<file path="config.mk">
export PLATFORM = asap7
export DESIGN_NAME = univ_shift_reg_n
export DESIGN_NICKNAME = d
export VERILOG_FILES = /design/src/rtl/shreg_pkg.sv /design/src/rtl/shreg_step.sv /design/src/rtl/univ_shift_reg_n.sv
export SDC_FILE = /design/constraint.sdc
export NUM_CORES = 1
export LEC_CHECK = 0
export BUFFER_PORTS_ARGS = -buffer_cell BUFx4_ASAP7_75t_R
export CAP_MARGIN = 10
export CORE_MARGIN = 1.2
export CORE_UTILIZATION = 55
export CORNER = TC
export DETAILED_ROUTE_END_ITERATION = 10
export GPL_TIMING_DRIVEN = 0
export PLACE_DENSITY = 0.81
export RECOVER_POWER = 100
export SLEW_MARGIN = 25
export SYNTH_ARGS = -nofsm -noshare
export SYNTH_HDL_FRONTEND = slang
export SYNTH_SLANG_ARGS = --single-unit
</file>
<file path="constraint.sdc">
# times in ps, capacitances in fF
create_clock -name CLK -period 710 [get_ports CLK]
set_clock_uncertainty 10 [all_clocks]
set_input_delay 106.5 -clock CLK [delete_from_list [all_inputs] [get_ports CLK]]
set_output_delay 106.5 -clock CLK [all_outputs]
set_load 1 [all_outputs]
</file>
<file path="src/rtl/shreg_pkg.sv">
// Shared encodings for the universal shift register: step modes, shift direction and FSM states.
package shreg_pkg;

    localparam logic [1:0] MODE_SHIFT = 2'b00;
    localparam logic [1:0] MODE_ROT   = 2'b01;
    localparam logic [1:0] MODE_LOAD  = 2'b10;
    localparam logic [1:0] MODE_ASH   = 2'b11;

    localparam logic DIR_RIGHT = 1'b1;
    localparam logic DIR_LEFT  = 1'b0;

    localparam logic [0:0] ST_IDLE = 1'b0;
    localparam logic [0:0] ST_RUN  = 1'b1;

    // Step configuration latched at START and held for the whole run.
    typedef struct packed {
        logic [1:0] mode;
        logic       dir;
    } step_cfg_t;

endpackage

</file>
<file path="src/rtl/shreg_step.sv">
// One-position step of the universal shift register (purely combinational).
// The legacy single-step path and the multi-step RUN path both use it.
module shreg_step
    import shreg_pkg::*;
#(
    parameter int WIDTH = 8
) (
    input  logic [WIDTH-1:0] q,
    input  logic [1:0]       modo,
    input  logic             dir,
    input  logic             s_in,
    input  logic [WIDTH-1:0] d,
    output logic [WIDTH-1:0] q_nxt,
    output logic             ej
);

    logic fill;

    always_comb begin
        ej   = (dir == DIR_RIGHT) ? q[0] : q[WIDTH-1];
        fill = s_in;
        case (modo)
            MODE_SHIFT: fill = s_in;
            MODE_ROT:   fill = ej;
            MODE_ASH:   fill = (dir == DIR_RIGHT) ? q[WIDTH-1] : 1'b0;
            default:    fill = s_in;
        endcase

        if (modo == MODE_LOAD)
            q_nxt = d;
        else if (dir == DIR_RIGHT)
            q_nxt = {fill, q[WIDTH-1:1]};
        else
            q_nxt = {q[WIDTH-2:0], fill};
    end

endmodule

</file>
<file path="src/rtl/univ_shift_reg_n.sv">
// WIDTH-bit universal shift register: legacy single steps plus a START/AMT
// multi-step command with BUSY/DONE handshake. All outputs are registered.
module univ_shift_reg_n
    import shreg_pkg::*;
#(
    parameter int WIDTH = 8,
    parameter int CNT_W = $clog2(WIDTH + 1)
) (
    input  logic             CLK,
    input  logic             RST,
    input  logic             ENB,
    input  logic             DIR,
    input  logic             S_IN,
    input  logic [1:0]       MODO,
    input  logic [WIDTH-1:0] D,
    input  logic             START,
    input  logic [CNT_W-1:0] AMT,
    output logic [WIDTH-1:0] Q,
    output logic             S_OUT,
    output logic             BUSY,
    output logic             DONE
);

    logic [0:0]       st;
    logic [CNT_W-1:0] cnt;
    step_cfg_t        cfg;
    step_cfg_t        cfg_eff;
    logic [WIDTH-1:0] q_nxt;
    logic             ej;

    // In RUN the step uses the configuration latched at START, not the live pins.
    assign cfg_eff = (st == ST_RUN) ? cfg : step_cfg_t'{mode: MODO, dir: DIR};

    shreg_step #(.WIDTH(WIDTH)) u_step (
        .q     (Q),
        .modo  (cfg_eff.mode),
        .dir   (cfg_eff.dir),
        .s_in  (S_IN),
        .d     (D),
        .q_nxt (q_nxt),
        .ej    (ej)
    );

    assign BUSY = (st == ST_RUN);

    always_ff @(posedge CLK) begin
        if (RST) begin
            st    <= ST_IDLE;
            cnt   <= '0;
            cfg   <= '0;
            Q     <= '0;
            S_OUT <= 1'b0;
            DONE  <= 1'b0;
        end else if (ENB) begin
            DONE <= 1'b0;
            case (st)
                ST_IDLE: begin
                    if (START) begin
                        if (MODO == MODE_LOAD) begin
                            Q    <= D;
                            DONE <= 1'b1;
                        end else if (AMT == '0) begin
                            DONE <= 1'b1;
                        end else begin
                            cfg <= step_cfg_t'{mode: MODO, dir: DIR};
                            cnt <= AMT;
                            st  <= ST_RUN;
                        end
                    end else begin
                        Q <= q_nxt;
                        if (MODO != MODE_LOAD)
                            S_OUT <= ej;
                    end
                end
                default: begin
                    Q     <= q_nxt;
                    S_OUT <= ej;
                    cnt   <= cnt - 1'b1;
                    if (cnt == CNT_W'(1)) begin
                        st   <= ST_IDLE;
                        DONE <= 1'b1;
                    end
                end
            endcase
        end
    end

endmodule

</file>
<file path="asap7_excerpts/config.mk">
# Excerpt of asap7/config.mk
# A value set with ?= is a default, which the design's own settings replace.
export DONT_USE_CELLS          = *x1p*_ASAP7* *xp*_ASAP7*
export DONT_USE_CELLS          += SDF* ICG*
export PLACE_DENSITY ?= 0.60
export MIN_ROUTING_LAYER       ?= M2
export MIN_CLK_ROUTING_LAYER   ?= M4
export MAX_ROUTING_LAYER       ?= M7
</file>
<file path="asap7_excerpts/tech.lef">
# Excerpt of asap7/lef/asap7_tech_1x_201209.lef
LAYER M1
  TYPE ROUTING ;
  DIRECTION VERTICAL ;
  PITCH 0.036 ;
  WIDTH 0.018 ;
END M1
LAYER M2
  TYPE ROUTING ;
  DIRECTION HORIZONTAL ;
  WIDTH 0.018 ;
  PITCH 0.045 0.036 ;
END M2
LAYER M3
  TYPE ROUTING ;
  DIRECTION VERTICAL ;
  PITCH 0.036 ;
  WIDTH 0.018 ;
END M3
LAYER M4
  TYPE ROUTING ;
  DIRECTION HORIZONTAL ;
  PITCH 0.048 ;
  WIDTH 0.024 ;
END M4
LAYER M5
  TYPE ROUTING ;
  DIRECTION VERTICAL ;
  PITCH 0.048 ;
  WIDTH 0.024 ;
END M5
LAYER M6
  TYPE ROUTING ;
  DIRECTION HORIZONTAL ;
  PITCH 0.064 ;
  WIDTH 0.032 ;
END M6
LAYER M7
  TYPE ROUTING ;
  DIRECTION VERTICAL ;
  PITCH 0.064 ;
  WIDTH 0.032 ;
  TYPE ROUTING ;
  DIRECTION VERTICAL ;
END M7
# Excerpt of asap7/lef/asap7sc7p5t_28_R_1x_220121a.lef
SITE asap7sc7p5t
  CLASS CORE ;
  SIZE 0.054 BY 0.270 ;
END asap7sc7p5t
</file>
<file path="asap7_excerpts/setRC.tcl">
# Excerpt of asap7/setRC.tcl
# Resistance in kohm and capacitance in fF, per um of wire. Final timing uses extracted values instead.
set_layer_rc -layer M2 -resistance 4.62311E-02 -capacitance 1.84542E-01
set_layer_rc -layer M3 -resistance 3.63251E-02 -capacitance 1.53955E-01
set_layer_rc -layer M4 -resistance 2.03083E-02 -capacitance 1.89434E-01
set_layer_rc -layer M5 -resistance 1.93005E-02 -capacitance 1.71593E-01
set_layer_rc -layer M6 -resistance 1.18619E-02 -capacitance 1.76146E-01
set_layer_rc -layer M7 -resistance 1.25311E-02 -capacitance 1.47030E-01
set_wire_rc -signal -resistance 3.23151E-02 -capacitance 1.73323E-01
set_wire_rc -clock -resistance 5.13971E-02 -capacitance 1.44549E-01
</file>
<file path="asap7_excerpts/cells.lib">
/* Parts of the Liberty data used for synthesis and timing (excerpt, values as in the source).
   Cells: for some kinds of gate, the type with the most total area after synthesis of run 1. It
   also covers part of the worst setup path after layout of run 1. Delay tables are given for some
   arcs of that path, cut to the rows and columns near its slews and loads. Of an arc's conditions,
   only those that set its delay on the path are kept. All files have the units and conditions of
   the first. Other cells, attributes and tables are omitted. */
/* asap7/lib/NLDM/asap7sc7p5t_AO_RVT_TT_nldm_211120.lib.gz */
library (asap7sc7p5t_AO_RVT_TT_nldm_211120) {
  delay_model : table_lookup;
  capacitive_load_unit (1,ff);
  leakage_power_unit : "1pW";
  time_unit : "1ps";
  voltage_unit : "1V";
  nom_temperature : 25;
  nom_voltage : 0.7;
  operating_conditions (PVT_0P7V_25C) {
    process : 1;
    temperature : 25;
    voltage : 0.7;
  }
  lu_table_template (delay_template_7x7_x1) {
    variable_1 : input_net_transition;
    variable_2 : total_output_net_capacitance;
  }
  cell (AO21x1_ASAP7_75t_R) {
    area : 0.08748;
    leakage_power () {
      value : 121.333;
    }
    pin (Y) {
      direction : output;
      function : "(A1 * A2) + (B)";
      max_capacitance : 46.08;
    }
    pin (A1) {
      direction : input;
      capacitance : 0.556025;
    }
    pin (A2) {
      direction : input;
      capacitance : 0.57002;
    }
    pin (B) {
      direction : input;
      capacitance : 0.570737;
    }
  }
  cell (AO21x2_ASAP7_75t_R) {
    area : 0.10206;
    pin (Y) {
      direction : output;
      function : "(A1 * A2) + (B)";
      max_capacitance : 92.16;
      timing () {
        related_pin : "B";
        timing_sense : positive_unate;
        timing_type : combinational;
        when : "(!A1 * A2)";
        cell_rise (delay_template_7x7_x1) {
          index_1 ("5, 10, 20");
          index_2 ("1.44, 2.88");
          values ( \
            "15.6328, 18.9114", \
            "17.4474, 20.7418", \
            "20.6927, 23.9607" \
          );
        }
      }
    }
    pin (A1) {
      direction : input;
      capacitance : 0.556339;
    }
    pin (A2) {
      direction : input;
      capacitance : 0.5718;
    }
    pin (B) {
      direction : input;
      capacitance : 0.572446;
    }
  }
}
/* asap7/lib/NLDM/asap7sc7p5t_INVBUF_RVT_TT_nldm_220122.lib.gz */
library (asap7sc7p5t_INVBUF_RVT_TT_nldm_211120) {
  lu_table_template (delay_template_7x7_x1) {
    variable_1 : input_net_transition;
    variable_2 : total_output_net_capacitance;
  }
  cell (BUFx2_ASAP7_75t_R) {
    area : 0.0729;
    pin (Y) {
      direction : output;
      function : "A";
      max_capacitance : 92.16;
      timing () {
        related_pin : "A";
        timing_sense : positive_unate;
        timing_type : combinational;
        cell_fall (delay_template_7x7_x1) {
          index_1 ("5, 10, 20");
          index_2 ("2.88, 5.76, 11.52");
          values ( \
            "21.5177, 26.7805, 36.4587", \
            "23.2247, 28.4881, 38.1668", \
            "26.8191, 32.0155, 41.7962" \
          );
        }
      }
    }
    pin (A) {
      direction : input;
      capacitance : 0.534279;
    }
  }
  cell (INVx1_ASAP7_75t_R) {
    area : 0.04374;
    pin (Y) {
      direction : output;
      function : "!A";
      max_capacitance : 46.08;
      timing () {
        related_pin : "A";
        timing_sense : negative_unate;
        timing_type : combinational;
        cell_rise (delay_template_7x7_x1) {
          index_1 ("20, 40");
          index_2 ("0.72, 1.44");
          values ( \
            "11.5932, 15.2686", \
            "15.6899, 20.6986" \
          );
        }
      }
    }
    pin (A) {
      direction : input;
      capacitance : 0.619928;
    }
  }
}
/* asap7/lib/NLDM/asap7sc7p5t_OA_RVT_TT_nldm_211120.lib.gz */
library (asap7sc7p5t_OA_RVT_TT_nldm_211120) {
  cell (OA211x2_ASAP7_75t_R) {
    area : 0.11664;
    leakage_power () {
      value : 158.446;
    }
    pin (Y) {
      direction : output;
      function : "(A1 * B * C) + (A2 * B * C)";
      max_capacitance : 92.16;
    }
    pin (A1) {
      direction : input;
      capacitance : 0.488092;
    }
    pin (A2) {
      direction : input;
      capacitance : 0.516908;
    }
    pin (B) {
      direction : input;
      capacitance : 0.393812;
    }
    pin (C) {
      direction : input;
      capacitance : 0.404454;
    }
  }
}
/* asap7/lib/NLDM/asap7sc7p5t_SEQ_RVT_TT_nldm_220123.lib */
library (asap7sc7p5t_SEQ_RVT_TT_nldm_220123) {
  lu_table_template (delay_template_7x7) {
    variable_1 : input_net_transition;
    variable_2 : total_output_net_capacitance;
  }
  cell (DFFHQNx1_ASAP7_75t_R) {
    area : 0.2916;
    leakage_power () {
      value : 229.737;
    }
    pin (QN) {
      direction : output;
      function : "IQN";
      max_capacitance : 46.08;
      timing () {
        related_pin : "CLK";
        timing_sense : non_unate;
        timing_type : rising_edge;
        cell_fall (delay_template_7x7) {
          index_1 ("10, 20, 40, 80");
          index_2 ("0.72, 1.44");
          values ( \
            "47.1353, 52.3665", \
            "50.4067, 55.6394", \
            "56.0443, 61.2689", \
            "63.7522, 69.0054" \
          );
        }
      }
    }
    pin (CLK) {
      direction : input;
      capacitance : 0.474736;
    }
    pin (D) {
      direction : input;
      capacitance : 0.558822;
    }
    ff (IQN,IQNN) {
      clocked_on : "CLK";
      next_state : "!D";
    }
  }
}
/* asap7/lib/NLDM/asap7sc7p5t_SIMPLE_RVT_TT_nldm_211120.lib.gz */
library (asap7sc7p5t_SIMPLE_RVT_TT_nldm_211120) {
  lu_table_template (delay_template_7x7_x1) {
    variable_1 : input_net_transition;
    variable_2 : total_output_net_capacitance;
  }
  cell (AND3x1_ASAP7_75t_R) {
    area : 0.08748;
    pin (Y) {
      direction : output;
      function : "(A * B * C)";
      max_capacitance : 46.08;
      timing () {
        related_pin : "A";
        timing_sense : positive_unate;
        timing_type : combinational;
        cell_rise (delay_template_7x7_x1) {
          index_1 ("20, 40, 80");
          index_2 ("0.72, 1.44, 2.88");
          values ( \
            "26.0651, 29.7847, 36.242", \
            "30.938, 34.7693, 41.3084", \
            "37.527, 41.366, 47.9587" \
          );
        }
      }
    }
    pin (A) {
      direction : input;
      capacitance : 0.589755;
    }
    pin (B) {
      direction : input;
      capacitance : 0.553015;
    }
    pin (C) {
      direction : input;
      capacitance : 0.55229;
    }
  }
  cell (NAND2x1_ASAP7_75t_R) {
    area : 0.08748;
    leakage_power () {
      value : 91.2355;
    }
    pin (Y) {
      direction : output;
      function : "(!A) + (!B)";
      max_capacitance : 46.08;
      timing () {
        related_pin : "B";
        timing_sense : negative_unate;
        timing_type : combinational;
        cell_fall (delay_template_7x7_x1) {
          index_1 ("10, 20, 40");
          index_2 ("0.72, 1.44, 2.88");
          values ( \
            "8.14373, 10.2745, 14.4145", \
            "10.2158, 13.1088, 17.7457", \
            "12.9037, 16.8992, 23.1671" \
          );
        }
      }
    }
    pin (A) {
      direction : input;
      capacitance : 0.990183;
    }
    pin (B) {
      direction : input;
      capacitance : 0.990331;
    }
  }
}
</file>
* Cells and area after synthesis of run 1, for the excerpt's cell types
** Cells by type
- DFFHQNx1 :: count 18, total area 5.249 um^2
- NAND2x1 :: count 22, total area 1.925 um^2
- OA211x2 :: count 15, total area 1.750 um^2
- AO21x1 :: count 16, total area 1.400 um^2
- AND3x1 :: count 12, total area 1.050 um^2
- INVx1 :: count 19, total area 0.831 um^2
- BUFx2 :: count 4, total area 0.292 um^2
- AO21x2 :: count 1, total area 0.102 um^2
- other types (18) :: count 45, total area 5.745 um^2
- all cells :: count 152, total area 18.342 um^2

* Worst setup path after layout of run 1, arc by arc
Extracted parasitics: loads include the wires, and delays are computed at the effective capacitance, not at the whole load.
** Start of the path
- Path kind :: flip-flop to flip-flop
- Launch clock arrival :: 45.9 ps
** Arc by arc
- DFFHQNx1 :: pins CLK -> QN, edges rise -> fall, input wire delay 0.0 ps, input transition 33.8 ps, fanout 1, load 0.62 fF, cell delay 53.5 ps, output arrival 99.4 ps
- BUFx2 :: pins A -> Y, edges fall -> fall, input wire delay 0.1 ps, input transition 17.5 ps, fanout 6, load 5.35 fF, cell delay 30.0 ps, output arrival 129.5 ps
- INVx1 :: pins A -> Y, edges fall -> rise, input wire delay 0.8 ps, input transition 23.8 ps, fanout 2, load 1.14 fF, cell delay 14.6 ps, output arrival 144.9 ps
- BUFx2 :: pins A -> Y, edges rise -> rise, input wire delay 0.1 ps, input transition 16.5 ps, fanout 10, load 9.68 fF, cell delay 37.8 ps, output arrival 182.8 ps
- AND3x1 :: pins A -> Y, edges rise -> rise, input wire delay 0.8 ps, input transition 48.0 ps, fanout 1, load 0.70 fF, cell delay 32.1 ps, output arrival 215.7 ps
- AO21x2 :: pins B -> Y, edges rise -> rise, input wire delay 0.1 ps, input transition 13.3 ps, fanout 1, load 0.87 fF, cell delay 17.2 ps, output arrival 232.9 ps
- BUFx2 :: pins A -> Y, edges rise -> rise, input wire delay 0.1 ps, input transition 9.7 ps, fanout 7, load 7.07 fF, cell delay 30.5 ps, output arrival 263.5 ps
- BUFx2 :: pins A -> Y, edges rise -> rise, input wire delay 1.0 ps, input transition 36.2 ps, fanout 10, load 7.42 fF, cell delay 38.7 ps, output arrival 303.2 ps
- NAND2x1 :: pins B -> Y, edges rise -> fall, input wire delay 1.7 ps, input transition 38.7 ps, fanout 1, load 0.54 fF, cell delay 11.7 ps, output arrival 316.7 ps
- OA211x2 :: pins B -> Y, edges fall -> fall, input wire delay 0.0 ps, input transition 13.1 ps, fanout 1, load 0.93 fF, cell delay 36.4 ps, output arrival 353.1 ps
- AOI211x1 :: pins B -> Y, edges fall -> rise, input wire delay 0.1 ps, input transition 13.5 ps, fanout 1, load 0.67 fF, cell delay 14.8 ps, output arrival 368.0 ps
** At the end point
- Data arrival time :: 368.0 ps
- Data required time :: 732.1 ps
- Setup slack :: 364.1 ps

==> impl_results.html, run 1 <==
<table>
<tr><th>Metric</th><th>Value</th></tr>
<tr><th colspan="2">Yosys</th></tr>
<tr><td>Synthesized area divided by synthesized cell count</td><td>0.121 sq um</td></tr>
<tr><td>Flops &amp; latches, synth</td><td>18</td></tr>
<tr><td>Synth top area cells</td><td>DFFHQNx1_ASAP7_75t_R 29%, NAND2x1_ASAP7_75t_R 10%, OA211x2_ASAP7_75t_R 9.5%</td></tr>
<tr><td>Area leader, netlist</td><td>DFFHQNx1_ASAP7_75t_R</td></tr>
<tr><td>Commonest cells post-synth</td><td>22 x NAND2x1_ASAP7_75t_R, 19 x INVx1_ASAP7_75t_R, 18 x DFFHQNx1_ASAP7_75t_R</td></tr>
<tr><td>Async SR Flop Fraction</td><td>0%</td></tr>
<tr><td>Area fraction of the dominant cell type after synthesis</td><td>28.6%</td></tr>
<tr><td>Part of the Yosys area used for sequential elements</td><td>28.6%</td></tr>
<tr><td>Synthesized Nets</td><td>172</td></tr>
<tr><td>Number of distinct library cell variants in the gate-level netlist after synthesis</td><td>26</td></tr>
<tr><td>Most frequent cell after synthesis</td><td>NAND2x1_ASAP7_75t_R</td></tr>
<tr><td>Cell area after synthesis</td><td>18.3 sq um</td></tr>
<tr><td>Warnings from Yosys</td><td>1</td></tr>
<tr><td>Post-Syn Instances</td><td>152</td></tr>
<tr><td>Most common flop cell mapped by yosys</td><td>DFFHQNx1_ASAP7_75t_R</td></tr>
<tr><th colspan="2">Hold path</th></tr>
<tr><td>Class of the tightest hold or removal check</td><td>reg -&gt; reg</td></tr>
<tr><td>Hold Startpoint</td><td>Q[6]</td></tr>
<tr><th colspan="2">Timing</th></tr>
<tr><td>Hold Violations, Final</td><td>0</td></tr>
<tr><td>Aggregate negative setup slack</td><td>0 ps</td></tr>
<tr><td>Max frequency</td><td>2890 MHz</td></tr>
<tr><td>RSZ-0062 raised after global routing</td><td>false</td></tr>
<tr><td>Max-slew headroom at the worst pin</td><td>75.7%</td></tr>
<tr><td>Max Transition Viols Final</td><td>0</td></tr>
<tr><td>Final setup violation count</td><td>0</td></tr>
<tr><td>Final hold slack</td><td>55.2 ps</td></tr>
<tr><td>Transition at the pin with the smallest max-transition slack</td><td>77.7 ps</td></tr>
<tr><td>Crit share post-route</td><td>48.7%</td></tr>
<tr><td>Time the final worst path needs with I/O delays and setup</td><td>346 ps</td></tr>
<tr><th colspan="2">Clock network</th></tr>
<tr><td>TritonCTS buffer count</td><td>3</td></tr>
<tr><td>Clock latency of the later-clocked register in the worst-skew pair</td><td>46 ps</td></tr>
<tr><td>Buffer type at the clock tree root</td><td>BUFx2_ASAP7_75t_R</td></tr>
<tr><td>Post-CTS repair timing setup buffer count</td><td>0</td></tr>
<tr><td>Clock tree buffer depth</td><td>2</td></tr>
<tr><td>CTS HTree Levels</td><td>1</td></tr>
<tr><td>Hold buffer count at cts</td><td>0</td></tr>
<tr><td>Clock tree from TritonCTS</td><td>done</td></tr>
<tr><td>Clock transition at the registers of the reported paths</td><td>34 ps</td></tr>
<tr><td>Count of cells resized by post-cts repair</td><td>0</td></tr>
<tr><td>Total number of clock tree sinks</td><td>18</td></tr>
<tr><th colspan="2">Pwr</th></tr>
<tr><td>Final Total Pwr</td><td>80.7 uW</td></tr>
<tr><td>Ratio of total power to cell area</td><td>3610 nW/um^2</td></tr>
<tr><td>Worst-case vdd ir drop</td><td>2.43 mV</td></tr>
<tr><td>Leakage Power</td><td>0.0183 uW</td></tr>
<tr><th colspan="2">Place</th></tr>
<tr><td>HPWL reported at the end of detailed placement</td><td>299 um</td></tr>
<tr><td>Final weighted congestion in routability-driven placement</td><td>0.496</td></tr>
<tr><td>Number of placed cells counting well taps</td><td>222</td></tr>
<tr><td>Port buffer count</td><td>30</td></tr>
<tr><th colspan="2">Finish</th></tr>
<tr><td>Final core occ</td><td>72.2%</td></tr>
<tr><td>Share of post-route cells with drive strength above 1</td><td>38.7%</td></tr>
<tr><td>Diodes inserted</td><td>0</td></tr>
<tr><td>Count of nets after finishing</td><td>207</td></tr>
<tr><td>Signed area change from the synthesized netlist to the final layout</td><td>21.7%</td></tr>
<tr><td>Storage element area</td><td>5.25 sq um</td></tr>
<tr><td>Fill cell instance count of the final layout</td><td>209</td></tr>
<tr><td>Cell Count, Final, Fillers Out</td><td>226</td></tr>
<tr><td>Total area of multi-input combinational cells</td><td>11.0 sq um</td></tr>
<tr><th colspan="2">Floorplan</th></tr>
<tr><td>Site row count</td><td>20</td></tr>
<tr><td>Effective utilization at floorplan</td><td>59.3%</td></tr>
<tr><td>Die Width</td><td>8.17 um</td></tr>
<tr><td>Floorplan die area</td><td>66.8 sq um</td></tr>
<tr><td>Vert. Die Dim</td><td>8.17 um</td></tr>
<tr><td># IOs</td><td>31</td></tr>
<tr><td>Placeable core area</td><td>30.9 sq um</td></tr>
<tr><th colspan="2">Critical path</th></tr>
<tr><td>CP startpoint</td><td>BUSY</td></tr>
<tr><td>CP startpoint kind</td><td>flip-flop</td></tr>
<tr><td>Required time of the critical path</td><td>732 ps</td></tr>
<tr><td>Biggest fanout along the worst timing path</td><td>10</td></tr>
<tr><td>Startpoint of the worst register-to-register path</td><td>BUSY</td></tr>
<tr><td>WS Path Type</td><td>reg -&gt; reg</td></tr>
<tr><td>CP Capture Type</td><td>flip-flop</td></tr>
<tr><td>Crit path DAT</td><td>368 ps</td></tr>
<tr><th colspan="2">GRT</th></tr>
<tr><td>Wire length of the first global-routing pass</td><td>633 um</td></tr>
<tr><td>Total gr overflow</td><td>0</td></tr>
<tr><td>Vias in the first global route</td><td>1,495</td></tr>
<tr><td>Total track usage</td><td>7.20%</td></tr>
<tr><td>Maximum number of pins on one net before global-route repair</td><td>11</td></tr>
<tr><th colspan="2">Detailed routing</th></tr>
<tr><td>Detail-routed net length per standard cell</td><td>1.69 um</td></tr>
<tr><td>WL M2</td><td>146 um</td></tr>
<tr><td>DRT Wirelength</td><td>381 um</td></tr>
<tr><td># DRC</td><td>0</td></tr>
<tr><td>M4 routed wirelength</td><td>34 um</td></tr>
<tr><td>Detailed router's first-iteration violation count</td><td>44</td></tr>
<tr><td>First-pass iteration count of the detailed router</td><td>3</td></tr>
<tr><td>Routed vias/inst</td><td>6.69</td></tr>
<tr><td>Total number of vias</td><td>1,511</td></tr>
<tr><td>M3 Wirelength</td><td>178 um</td></tr>
<tr><td>Post-route antenna net violation count</td><td>0</td></tr>
<tr><th colspan="2">Run</th></tr>
<tr><td>Number of max-cap violations</td><td>0</td></tr>
<tr><th colspan="2">Run status</th></tr>
<tr><td>Result of the run</td><td>complete, no violations</td></tr>
</table>
[cell usage in the layout (no fill, tap or decap), drive strengths merged]
cell type  synthesis  layout
BUF                9      43
NAND2             23      23
INV               20      20
DFFHQN            18      18
AO21              17      17
OA211             15      15
AND3              12      12
OA21               7       7
AOI211             6       6
AOI21              4       4
OR2                3       3
AND5               3       3
NOR2               3       3
AND2               2       2
OAI21              2       2
AND4               2       2
AO221              2       2
AOI221             2       2
OR4                1       1
OR3                1       1
[path summary, 6_finish.rpt]
kind	to	slack [ps]	depth (start not counted)
hold reg to reg	Q[6]	55	1
hold / removal	Q[6]	55	1
setup reg to reg	Q[6]	364	10
setup / recovery	Q[6]	364	10
[state kept, by name (all words and copies together) (netlist names)]
name,flops
cnt,4
BUSY,1
S_OUT,1
Q,8
cfg,3
DONE,1
[layout make-up]
type / instances / share of cell area (%)
sequential: 18 / 23.5
clock buffer: 4 / 1.50
inverter: 20 / 3.92
tap: 40 / 5.23
buffer: 9 / 2.94
timing repair buffer: 30 / 13.7
multi-input combinational: 105 / 49.2
[cells by family after synthesis]
| logic type | count (synthesis) | synth area share (%) |
|---|---|---|
| AO/OA/AOI/OAI | 55 | 35.0 |
| AND/OR/NAND/NOR | 50 | 24.9 |
| buffers and inverters | 29 | 11.5 |
| flip-flops | 18 | 28.6 |
[per-stage QoR]
stage / cell area (sq um) / setup WS (ps)
5_1_grt: 22.3 / 353
3_5_place_dp: 22.6 / 374
3_3_place_gp: 22.6 / 376
6_report: 22.3 / 364
2_1_floorplan: 18.3 / 411
4_1_cts: 22.9 / 408
[critical path: stages, from the launching register on]
cell                  delay [ps]
DFFHQNx1_ASAP7_75t_R          54
BUFx2_ASAP7_75t_R             30
INVx1_ASAP7_75t_R             15
BUFx2_ASAP7_75t_R             38
AND3x1_ASAP7_75t_R            32
AO21x2_ASAP7_75t_R            17
BUFx2_ASAP7_75t_R             30
BUFx2_ASAP7_75t_R             39
NAND2x1_ASAP7_75t_R           12
OA211x2_ASAP7_75t_R           36
AOI211x1_ASAP7_75t_R          15
[per-layer routing]
metal / GRT usage [%] / share of wire (%) / up-vias
M4: 1.84 / 8.9 / 21
M5: 3.12 / 5.5 / 0
M3: 13.6 / 47 / 105
M1: - / - / 606
M2: 16.8 / 38 / 779
M7: 0 / 0 / -
M6: 0 / 0 / 0
[report_power, final]
| group | internal, uW | total [uW] | leakage (uW) | switching (uW) |
|---|---|---|---|---|
| clock | 6.94 | 16.9 | 0.000341 | 9.96 |
| sequential | 33.1 | 35.3 | 0.00404 | 2.27 |
| combinational | 15.1 | 28.5 | 0.0139 | 13.3 |
| total | 55.1 | 80.7 | 0.0183 | 25.6 |
Note: power is estimated with default switching activity, not from simulation.
==> run 2, diff against run 1 <==
==> constraint.sdc (replaced) <==
# times in ps, capacitances in fF
create_clock -name CLK -period 320 [get_ports CLK]
set_clock_uncertainty 10 [all_clocks]
set_input_delay 48 -clock CLK [delete_from_list [all_inputs] [get_ports CLK]]
set_output_delay 48 -clock CLK [all_outputs]
set_load 1 [all_outputs]
==> impl_results.html, run 2 (synthesis results as in run 1) <==
<table>
<tr><th>Metric</th><th>Value</th></tr>
<tr><th colspan="2">Critical path</th></tr>
<tr><td>Cell type of the slowest stage on the worst timing path</td><td>DFFHQNx1_ASAP7_75t_R</td></tr>
<tr><td>CP Capture Type</td><td>flip-flop</td></tr>
<tr><td>CP startpoint kind</td><td>flip-flop</td></tr>
<tr><td>Crit path DAT</td><td>318 ps (-50 ps)</td></tr>
<tr><td>Biggest fanout along the worst timing path</td><td>10 (unchanged)</td></tr>
<tr><td>Worst stage delay on the critical path</td><td>55 ps (about the same)</td></tr>
<tr><td>Required time of the critical path</td><td>346 ps (-386 ps)</td></tr>
<tr><td>Most prevalent standard cell on the critical path</td><td>BUFx12f_ASAP7_75t_R</td></tr>
<tr><td>WS Path Type</td><td>reg -&gt; reg</td></tr>
<tr><td>Critical path cell sequence</td><td>BUFx2, INVx4, BUFx12f, AND3x1, AO21x2, BUFx6f, BUFx12f, AO21x1, AOI21x1, OA21x2</td></tr>
<tr><th colspan="2">Clock network</th></tr>
<tr><td>Clock tree from TritonCTS</td><td>done</td></tr>
<tr><td>CTS HTree Levels</td><td>1 (unchanged)</td></tr>
<tr><td>Clock transition at the registers of the reported paths</td><td>34 ps (about the same)</td></tr>
<tr><td>Clock latency of the later-clocked register in the worst-skew pair</td><td>46 ps (about the same)</td></tr>
<tr><td>Count of cells resized by post-cts repair</td><td>0 (unchanged)</td></tr>
<tr><td>Total number of clock tree sinks</td><td>18 (unchanged)</td></tr>
<tr><td>Clock tree buffer depth</td><td>2 (unchanged)</td></tr>
<tr><td>Post-CTS repair timing setup buffer count</td><td>0 (unchanged)</td></tr>
<tr><td>TritonCTS buffer count</td><td>3 (unchanged)</td></tr>
<tr><td>Hold buffer count at cts</td><td>0 (unchanged)</td></tr>
<tr><td>Buffer type at the clock tree root</td><td>BUFx2_ASAP7_75t_R</td></tr>
<tr><th colspan="2">Timing</th></tr>
<tr><td>Max-slew headroom at the worst pin</td><td>75.7% (about the same)</td></tr>
<tr><td>Crit share post-route</td><td>91.1% (+42 points)</td></tr>
<tr><td>Transition at the pin with the smallest max-transition slack</td><td>77.8 ps (+0.0916 ps)</td></tr>
<tr><td>Max frequency</td><td>3430 MHz (+19%)</td></tr>
<tr><td>Time the final worst path needs with I/O delays and setup</td><td>292 ps (-54.3 ps)</td></tr>
<tr><td>Setup slack after layout</td><td>28.3 ps (-336 ps)</td></tr>
<tr><td>Final setup violation count</td><td>0 (unchanged)</td></tr>
<tr><td>Max Transition Viols Final</td><td>0 (unchanged)</td></tr>
<tr><td>Hold Violations, Final</td><td>0 (unchanged)</td></tr>
<tr><td>RSZ-0062 raised after global routing</td><td>false</td></tr>
<tr><td>Aggregate negative setup slack</td><td>0 ps (unchanged)</td></tr>
<tr><th colspan="2">Detailed routing</th></tr>
<tr><td>First-pass iteration count of the detailed router</td><td>3 (unchanged)</td></tr>
<tr><td>Detail-routed net length per standard cell</td><td>1.69 um (unchanged)</td></tr>
<tr><td>Total number of vias</td><td>1,514 (+0.20%)</td></tr>
<tr><td>DRT Wirelength</td><td>381 um (unchanged)</td></tr>
<tr><td>Detailed router's first-iteration violation count</td><td>44 (unchanged)</td></tr>
<tr><td># DRC</td><td>0 (unchanged)</td></tr>
<tr><td>Post-route antenna net violation count</td><td>0 (unchanged)</td></tr>
<tr><td>Routed vias/inst</td><td>6.70 (+0.20%)</td></tr>
<tr><th colspan="2">Floorplan</th></tr>
<tr><td>Floorplan die area</td><td>66.8 sq um (unchanged)</td></tr>
<tr><td>Effective utilization at floorplan</td><td>59.3% (unchanged)</td></tr>
<tr><td>Site row count</td><td>20 (unchanged)</td></tr>
<tr><td># IOs</td><td>31 (unchanged)</td></tr>
<tr><td>Placeable core area</td><td>30.9 sq um (unchanged)</td></tr>
<tr><td>Vert. Die Dim</td><td>8.17 um (unchanged)</td></tr>
<tr><td>Die Width</td><td>8.17 um (unchanged)</td></tr>
<tr><th colspan="2">Run</th></tr>
<tr><td>Number of max-cap violations</td><td>0 (unchanged)</td></tr>
<tr><th colspan="2">Finish</th></tr>
<tr><td>Diodes inserted</td><td>0 (unchanged)</td></tr>
<tr><td>Top library cells by usage in the layout, fill and taps aside</td><td>30 x BUFx4_ASAP7_75t_R, 22 x NAND2x1_ASAP7_75t_R, 19 x INVx1_ASAP7_75t_R</td></tr>
<tr><td>Signed area change from the synthesized netlist to the final layout</td><td>24.4%</td></tr>
<tr><td>Top flop regs</td><td>Q: 8 flops, cnt: 4 flops, cfg: 3 flops</td></tr>
<tr><td>Commonest non-fill, non-tap cell in the layout</td><td>BUFx4_ASAP7_75t_R</td></tr>
<tr><td>Share of post-route cells with drive strength above 1</td><td>39.2% (+0.54 points)</td></tr>
<tr><td>Most flops, register</td><td>Q</td></tr>
<tr><td>Count of nets after finishing</td><td>207 (unchanged)</td></tr>
<tr><td>Number of flip-flops in the largest register</td><td>8 (unchanged)</td></tr>
<tr><td>Final core occ</td><td>73.8% (+1.6 points)</td></tr>
<tr><th colspan="2">Pwr</th></tr>
<tr><td>Worst-case vdd ir drop</td><td>5.52 mV (+130%)</td></tr>
<tr><td>Leakage Power</td><td>0.0194 uW (+6.0%)</td></tr>
<tr><td>Ratio of total power to cell area</td><td>8000 nW/um^2 (+120%)</td></tr>
<tr><th colspan="2">Run status</th></tr>
<tr><td>Result of the run</td><td>complete, no violations</td></tr>
<tr><th colspan="2">GRT</th></tr>
<tr><td>Total track usage</td><td>7.20% (unchanged)</td></tr>
<tr><td>Total gr overflow</td><td>0 (unchanged)</td></tr>
<tr><td>Wire length of the first global-routing pass</td><td>633 um (unchanged)</td></tr>
<tr><td>Maximum number of pins on one net before global-route repair</td><td>11 (unchanged)</td></tr>
<tr><td>Vias in the first global route</td><td>1,495 (unchanged)</td></tr>
<tr><th colspan="2">Place</th></tr>
<tr><td>Port buffer count</td><td>30 (unchanged)</td></tr>
<tr><td>Setup WS pre-CTS</td><td>42.3 ps (-331 ps)</td></tr>
<tr><td>HPWL reported at the end of detailed placement</td><td>299 um (unchanged)</td></tr>
<tr><td>Final weighted congestion in routability-driven placement</td><td>0.496 (unchanged)</td></tr>
<tr><th colspan="2">Hold path</th></tr>
<tr><td>Class of the tightest hold or removal check</td><td>in -&gt; reg</td></tr>
</table>
run 2: changes by cell type in the layout (fill, tap and decap cells not counted):
| cell | delta |
|---|---|
| BUFx2_ASAP7_75t_R | -3 |
| INVx1_ASAP7_75t_R | -1 |
| BUFx6f_ASAP7_75t_R | +1 |
| INVx4_ASAP7_75t_R | +1 |
| BUFx12f_ASAP7_75t_R | +2 |
run 2: where the power goes:
part	internal [uW]	switching, uW	total [uW]	leakage [uW]
sequential	73.3	5.04	78.4	0.00404
clock	15.4	22.1	37.5	0.000341
combinational	36.3	30.3	66.6	0.0150
run 2: path summary, 6_finish.rpt:
kind,cells past startpoint,to,slack (ps),startpoint
min,2,cfg[0],27,DIR
max reg2reg,10,Q[7],28,BUSY
max,10,Q[7],28,BUSY
min reg2reg,1,Q[6],55,Q[6]
run 2: per-layer routing:
metal / wire length, um / track usage, % / vias up
M7: 0 / 0 / -
M6: 0 / 0 / 0
M5: 21 / 3.12 / 0
M4: 34 / 1.84 / 21
M3: 178 / 13.6 / 106
M2: 147 / 16.8 / 781
M1: - / - / 606
run 2: final cells by class:
class                      count  area [sq um]
tap                           40          1.17
inverter                      20         0.919
sequential                    18          5.25
timing repair buffer          30          3.06
clock buffer                   4         0.335
fill                         202          8.09
multi-input combinational    105          11.0
buffer                         9          1.11
run 2: metrics by stage:
step / std cells / total power (uW) / area [sq um] / hold slack [ps]
finish: 226 / 182 / 22.8 / 26.5
global route: 226 / 189 / 22.8 / 24.4
CTS: 226 / 183 / 22.9 / 26.3
detailed placement: 222 / 148 / 22.6 / 56.3
global placement: 222 / 147 / 22.6 / 55.4
floorplan: 152 / 130 / 18.3 / 52.5
run 2: critical path: cells and delay by family (launching register included):
kind / cells / cell delay, ps
compound gates: 4 / 87
simple gates: 1 / 16
buf+inv: 5 / 108
flops: 1 / 55
==> run 3, diff against run 2 <==
--- a/config.mk
+++ b/config.mk
@@ -6,13 +6,12 @@
 export NUM_CORES = 1
 export LEC_CHECK = 0
 export BUFFER_PORTS_ARGS = -buffer_cell BUFx4_ASAP7_75t_R
-export CAP_MARGIN = 10
 export CORE_MARGIN = 1.2
 export CORE_UTILIZATION = 55
 export CORNER = TC
 export DETAILED_ROUTE_END_ITERATION = 10
 export GPL_TIMING_DRIVEN = 0
-export PLACE_DENSITY = 0.81
+export PLACE_DENSITY = 0.83
 export RECOVER_POWER = 100
 export SLEW_MARGIN = 25
 export SYNTH_ARGS = -nofsm -noshare
==> impl_results.html, run 3 (synthesis results as in run 1) <==
<table>
<tr><th>Metric</th><th>Value</th></tr>
<tr><th colspan="2">Floorplan</th></tr>
<tr><td>Effective utilization at floorplan</td><td>59.3% (unchanged)</td></tr>
<tr><td>Placeable core area</td><td>30.9 sq um (unchanged)</td></tr>
<tr><td>Site row count</td><td>20 (unchanged)</td></tr>
<tr><td>Die Width</td><td>8.17 um (unchanged)</td></tr>
<tr><td>Floorplan die area</td><td>66.8 sq um (unchanged)</td></tr>
<tr><td># IOs</td><td>31 (unchanged)</td></tr>
<tr><td>Vert. Die Dim</td><td>8.17 um (unchanged)</td></tr>
<tr><th colspan="2">Hold path</th></tr>
<tr><td>Class of the tightest hold or removal check</td><td>in -&gt; reg</td></tr>
<tr><td>Cell depth of the worst hold path</td><td>3 (+1)</td></tr>
<tr><td>Hold Path Sink</td><td>cnt[0]</td></tr>
<tr><td>Hold Startpoint</td><td>AMT[0]</td></tr>
<tr><th colspan="2">Detailed routing</th></tr>
<tr><td>Total number of vias</td><td>1,521 (+0.46%)</td></tr>
<tr><td>M3 Wirelength</td><td>170 um (-4.5%)</td></tr>
<tr><td>WL M2</td><td>147 um (unchanged)</td></tr>
<tr><td>First-pass iteration count of the detailed router</td><td>4 (+1)</td></tr>
<tr><td>Routed vias/inst</td><td>6.73 (+0.46%)</td></tr>
<tr><td># DRC</td><td>0 (unchanged)</td></tr>
<tr><td>Detailed router's first-iteration violation count</td><td>45 (+2.3%)</td></tr>
<tr><td>M4 routed wirelength</td><td>33 um (-2.9%)</td></tr>
<tr><td>DRT Wirelength</td><td>369 um (-3.1%)</td></tr>
<tr><td>Post-route antenna net violation count</td><td>0 (unchanged)</td></tr>
<tr><td>Detail-routed net length per standard cell</td><td>1.63 um (-3.1%)</td></tr>
<tr><th colspan="2">Critical path</th></tr>
<tr><td>Critical path cell sequence</td><td>BUFx2, INVx4, BUFx12f, AND3x1, AO21x2, BUFx6f, BUFx12f, AO21x1, AOI21x1, OA21x2</td></tr>
<tr><td>Worst stage delay on the critical path</td><td>55 ps (about the same)</td></tr>
<tr><td>Most prevalent standard cell on the critical path</td><td>BUFx12f_ASAP7_75t_R</td></tr>
<tr><td>Stages on the worst setup path</td><td>10 (unchanged)</td></tr>
<tr><td>CP Capture Type</td><td>flip-flop</td></tr>
<tr><td>WS Path Type</td><td>reg -&gt; reg</td></tr>
<tr><td>R2r setup slk</td><td>29 ps (about the same)</td></tr>
<tr><td>Register-to-Register Path Depth</td><td>10 (unchanged)</td></tr>
<tr><td>Startpoint of the worst register-to-register path</td><td>BUSY</td></tr>
<tr><td>CP startpoint kind</td><td>flip-flop</td></tr>
<tr><td>Cell type of the slowest stage on the worst timing path</td><td>DFFHQNx1_ASAP7_75t_R</td></tr>
<tr><td>Buffering stage count on the worst path with inverters included</td><td>5 (unchanged)</td></tr>
<tr><td>Crit path DAT</td><td>317 ps (about the same)</td></tr>
<tr><td>Top cell family by delay on the critical path</td><td>buffers and inverters</td></tr>
<tr><td>Biggest fanout along the worst timing path</td><td>10 (unchanged)</td></tr>
<tr><td>Required time of the critical path</td><td>346 ps (about the same)</td></tr>
<tr><td>Reg2Reg Capture Point</td><td>Q[7]</td></tr>
<tr><th colspan="2">GRT</th></tr>
<tr><td>Vias in the first global route</td><td>1,449 (-3.1%)</td></tr>
<tr><td>Total track usage</td><td>7.07% (-0.13 points)</td></tr>
<tr><td>Wire length of the first global-routing pass</td><td>637 um (+0.63%)</td></tr>
<tr><td>Maximum number of pins on one net before global-route repair</td><td>11 (unchanged)</td></tr>
<tr><td>Total gr overflow</td><td>0 (unchanged)</td></tr>
<tr><th colspan="2">Clock network</th></tr>
<tr><td>Buffer type at the clock tree root</td><td>BUFx2_ASAP7_75t_R</td></tr>
<tr><td>Hold buffer count at cts</td><td>0 (unchanged)</td></tr>
<tr><td>Count of cells resized by post-cts repair</td><td>0 (unchanged)</td></tr>
<tr><td>CTS HTree Levels</td><td>1 (unchanged)</td></tr>
<tr><td>Clock tree from TritonCTS</td><td>done</td></tr>
<tr><td>Total number of clock tree sinks</td><td>18 (unchanged)</td></tr>
<tr><td>Post-CTS repair timing setup buffer count</td><td>0 (unchanged)</td></tr>
<tr><td>TritonCTS buffer count</td><td>3 (unchanged)</td></tr>
<tr><td>Clock tree buffer depth</td><td>2 (unchanged)</td></tr>
<tr><td>Clock transition at the registers of the reported paths</td><td>34 ps (about the same)</td></tr>
<tr><td>Clock latency of the later-clocked register in the worst-skew pair</td><td>46 ps (about the same)</td></tr>
<tr><th colspan="2">Place</th></tr>
<tr><td>Final weighted congestion in routability-driven placement</td><td>0.475 (-4.1%)</td></tr>
<tr><td>HPWL reported at the end of detailed placement</td><td>287 um (-4.0%)</td></tr>
<tr><td>Number of placed cells counting well taps</td><td>222 (unchanged)</td></tr>
<tr><td>Port buffer count</td><td>30 (unchanged)</td></tr>
<tr><th colspan="2">Timing</th></tr>
<tr><td>Aggregate negative setup slack</td><td>0 ps (unchanged)</td></tr>
<tr><td>Time the final worst path needs with I/O delays and setup</td><td>291 ps (-0.633 ps)</td></tr>
<tr><td>Final setup violation count</td><td>0 (unchanged)</td></tr>
<tr><td>Max Transition Viols Final</td><td>0 (unchanged)</td></tr>
<tr><td>Max frequency</td><td>3440 MHz (+0.22%)</td></tr>
<tr><td>Hold Violations, Final</td><td>0 (unchanged)</td></tr>
<tr><td>RSZ-0062 raised after global routing</td><td>false</td></tr>
<tr><td>Crit share post-route</td><td>90.9% (-0.20 points)</td></tr>
<tr><td>Transition at the pin with the smallest max-transition slack</td><td>77.4 ps (-0.452 ps)</td></tr>
<tr><td>Max-slew headroom at the worst pin</td><td>75.8% (+0.14 points)</td></tr>
<tr><th colspan="2">Finish</th></tr>
<tr><td>Signed area change from the synthesized netlist to the final layout</td><td>24.4% (unchanged)</td></tr>
<tr><td>Share of post-route cells with drive strength above 1</td><td>39.2% (unchanged)</td></tr>
<tr><td>Top flop regs</td><td>Q: 8 flops, cnt: 4 flops, cfg: 3 flops</td></tr>
<tr><td>Count of nets after finishing</td><td>207 (unchanged)</td></tr>
<tr><td>Diodes inserted</td><td>0 (unchanged)</td></tr>
<tr><td>Top library cells by usage in the layout, fill and taps aside</td><td>30 x BUFx4_ASAP7_75t_R, 22 x NAND2x1_ASAP7_75t_R, 19 x INVx1_ASAP7_75t_R</td></tr>
<tr><td>Number of flip-flops in the largest register</td><td>8 (unchanged)</td></tr>
<tr><td>Commonest non-fill, non-tap cell in the layout</td><td>BUFx4_ASAP7_75t_R</td></tr>
<tr><td>Cell Count, Final, Fillers Out</td><td>226 (unchanged)</td></tr>
<tr><td>Most flops, register</td><td>Q</td></tr>
<tr><th colspan="2">Pwr</th></tr>
<tr><td>Ratio of total power to cell area</td><td>8000 nW/um^2 (about the same)</td></tr>
<tr><td>Worst-case vdd ir drop</td><td>5.31 mV (-3.8%)</td></tr>
<tr><td>Final Total Pwr</td><td>183 uW (about the same)</td></tr>
<tr><td>Leakage Power</td><td>0.0194 uW (unchanged)</td></tr>
<tr><th colspan="2">Run</th></tr>
<tr><td>Number of max-cap violations</td><td>0 (unchanged)</td></tr>
<tr><th colspan="2">Run status</th></tr>
<tr><td>Result of the run</td><td>complete, no violations</td></tr>
</table>
-- run 3: cell counts in the layout (fill, tap and decap cells not counted) --
Identical to the previous run, type by type.
-- run 3: report_power, final --
part / switching [uW] / total, uW / internal, uW
registers: 5.08 / 78.4 / 73.3
clock network: 22.3 / 37.7 / 15.4
logic: 30.1 / 66.4 / 36.3
total: 57.5 / 183 / 125
-- run 3: tightest hold or removal path: stages --
cell and delay (ps):
BUFx4_ASAP7_75t_R 24, AOI21x1_ASAP7_75t_R 13, AOI221x1_ASAP7_75t_R 14
-- run 3: area by class of cell --
cell class	instances	area (sq um)
clock buffer	4	0.335
multi-input combinational	105	11.0
sequential	18	5.25
timing repair buffer	30	3.06
buffer	9	1.11
tap	40	1.17
fill	174	8.09
inverter	20	0.919
-- run 3: worst max-delay path by stage --
stage                start  endpoint  slack [ps]
global route          BUSY      Q[5]          20
global placement      BUSY      Q[7]          44
CTS                   BUSY      Q[5]          41
finish                BUSY      Q[7]          29
floorplan             BUSY      Q[7]          55
detailed placement  AMT[0]    cnt[2]          43
-- run 3: metal layers --
| metal | global-route usage (%) | share of wire (%) | up-vias |
|---|---|---|---|
| M7 | 0 | 0 | - |
| M6 | 0 | 0 | 0 |
| M5 | 2.55 | 4.9 | 0 |
| M4 | 1.78 | 8.9 | 19 |
| M3 | 13.1 | 46 | 104 |
| M2 | 17.1 | 40 | 792 |
| M1 | - | - | 606 |
-- run 3: metrics by stage --
| step | hold slack (ps) | instance area (sq um) | utilization [%] | worst slack (ps) |
|---|---|---|---|---|
| 6_report | 25.8 | 22.8 | 73.8 | 29.0 |
| 5_1_grt | 25.8 | 22.8 | 73.8 | 20.4 |
| 4_1_cts | 26.9 | 22.9 | 74.1 | 41.1 |
| 3_5_place_dp | 56.6 | 22.6 | 73.0 | 42.9 |
| 3_3_place_gp | 55.2 | 22.6 | 73.0 | 44.0 |
| 2_1_floorplan | 52.5 | 18.3 | - | 54.6 |
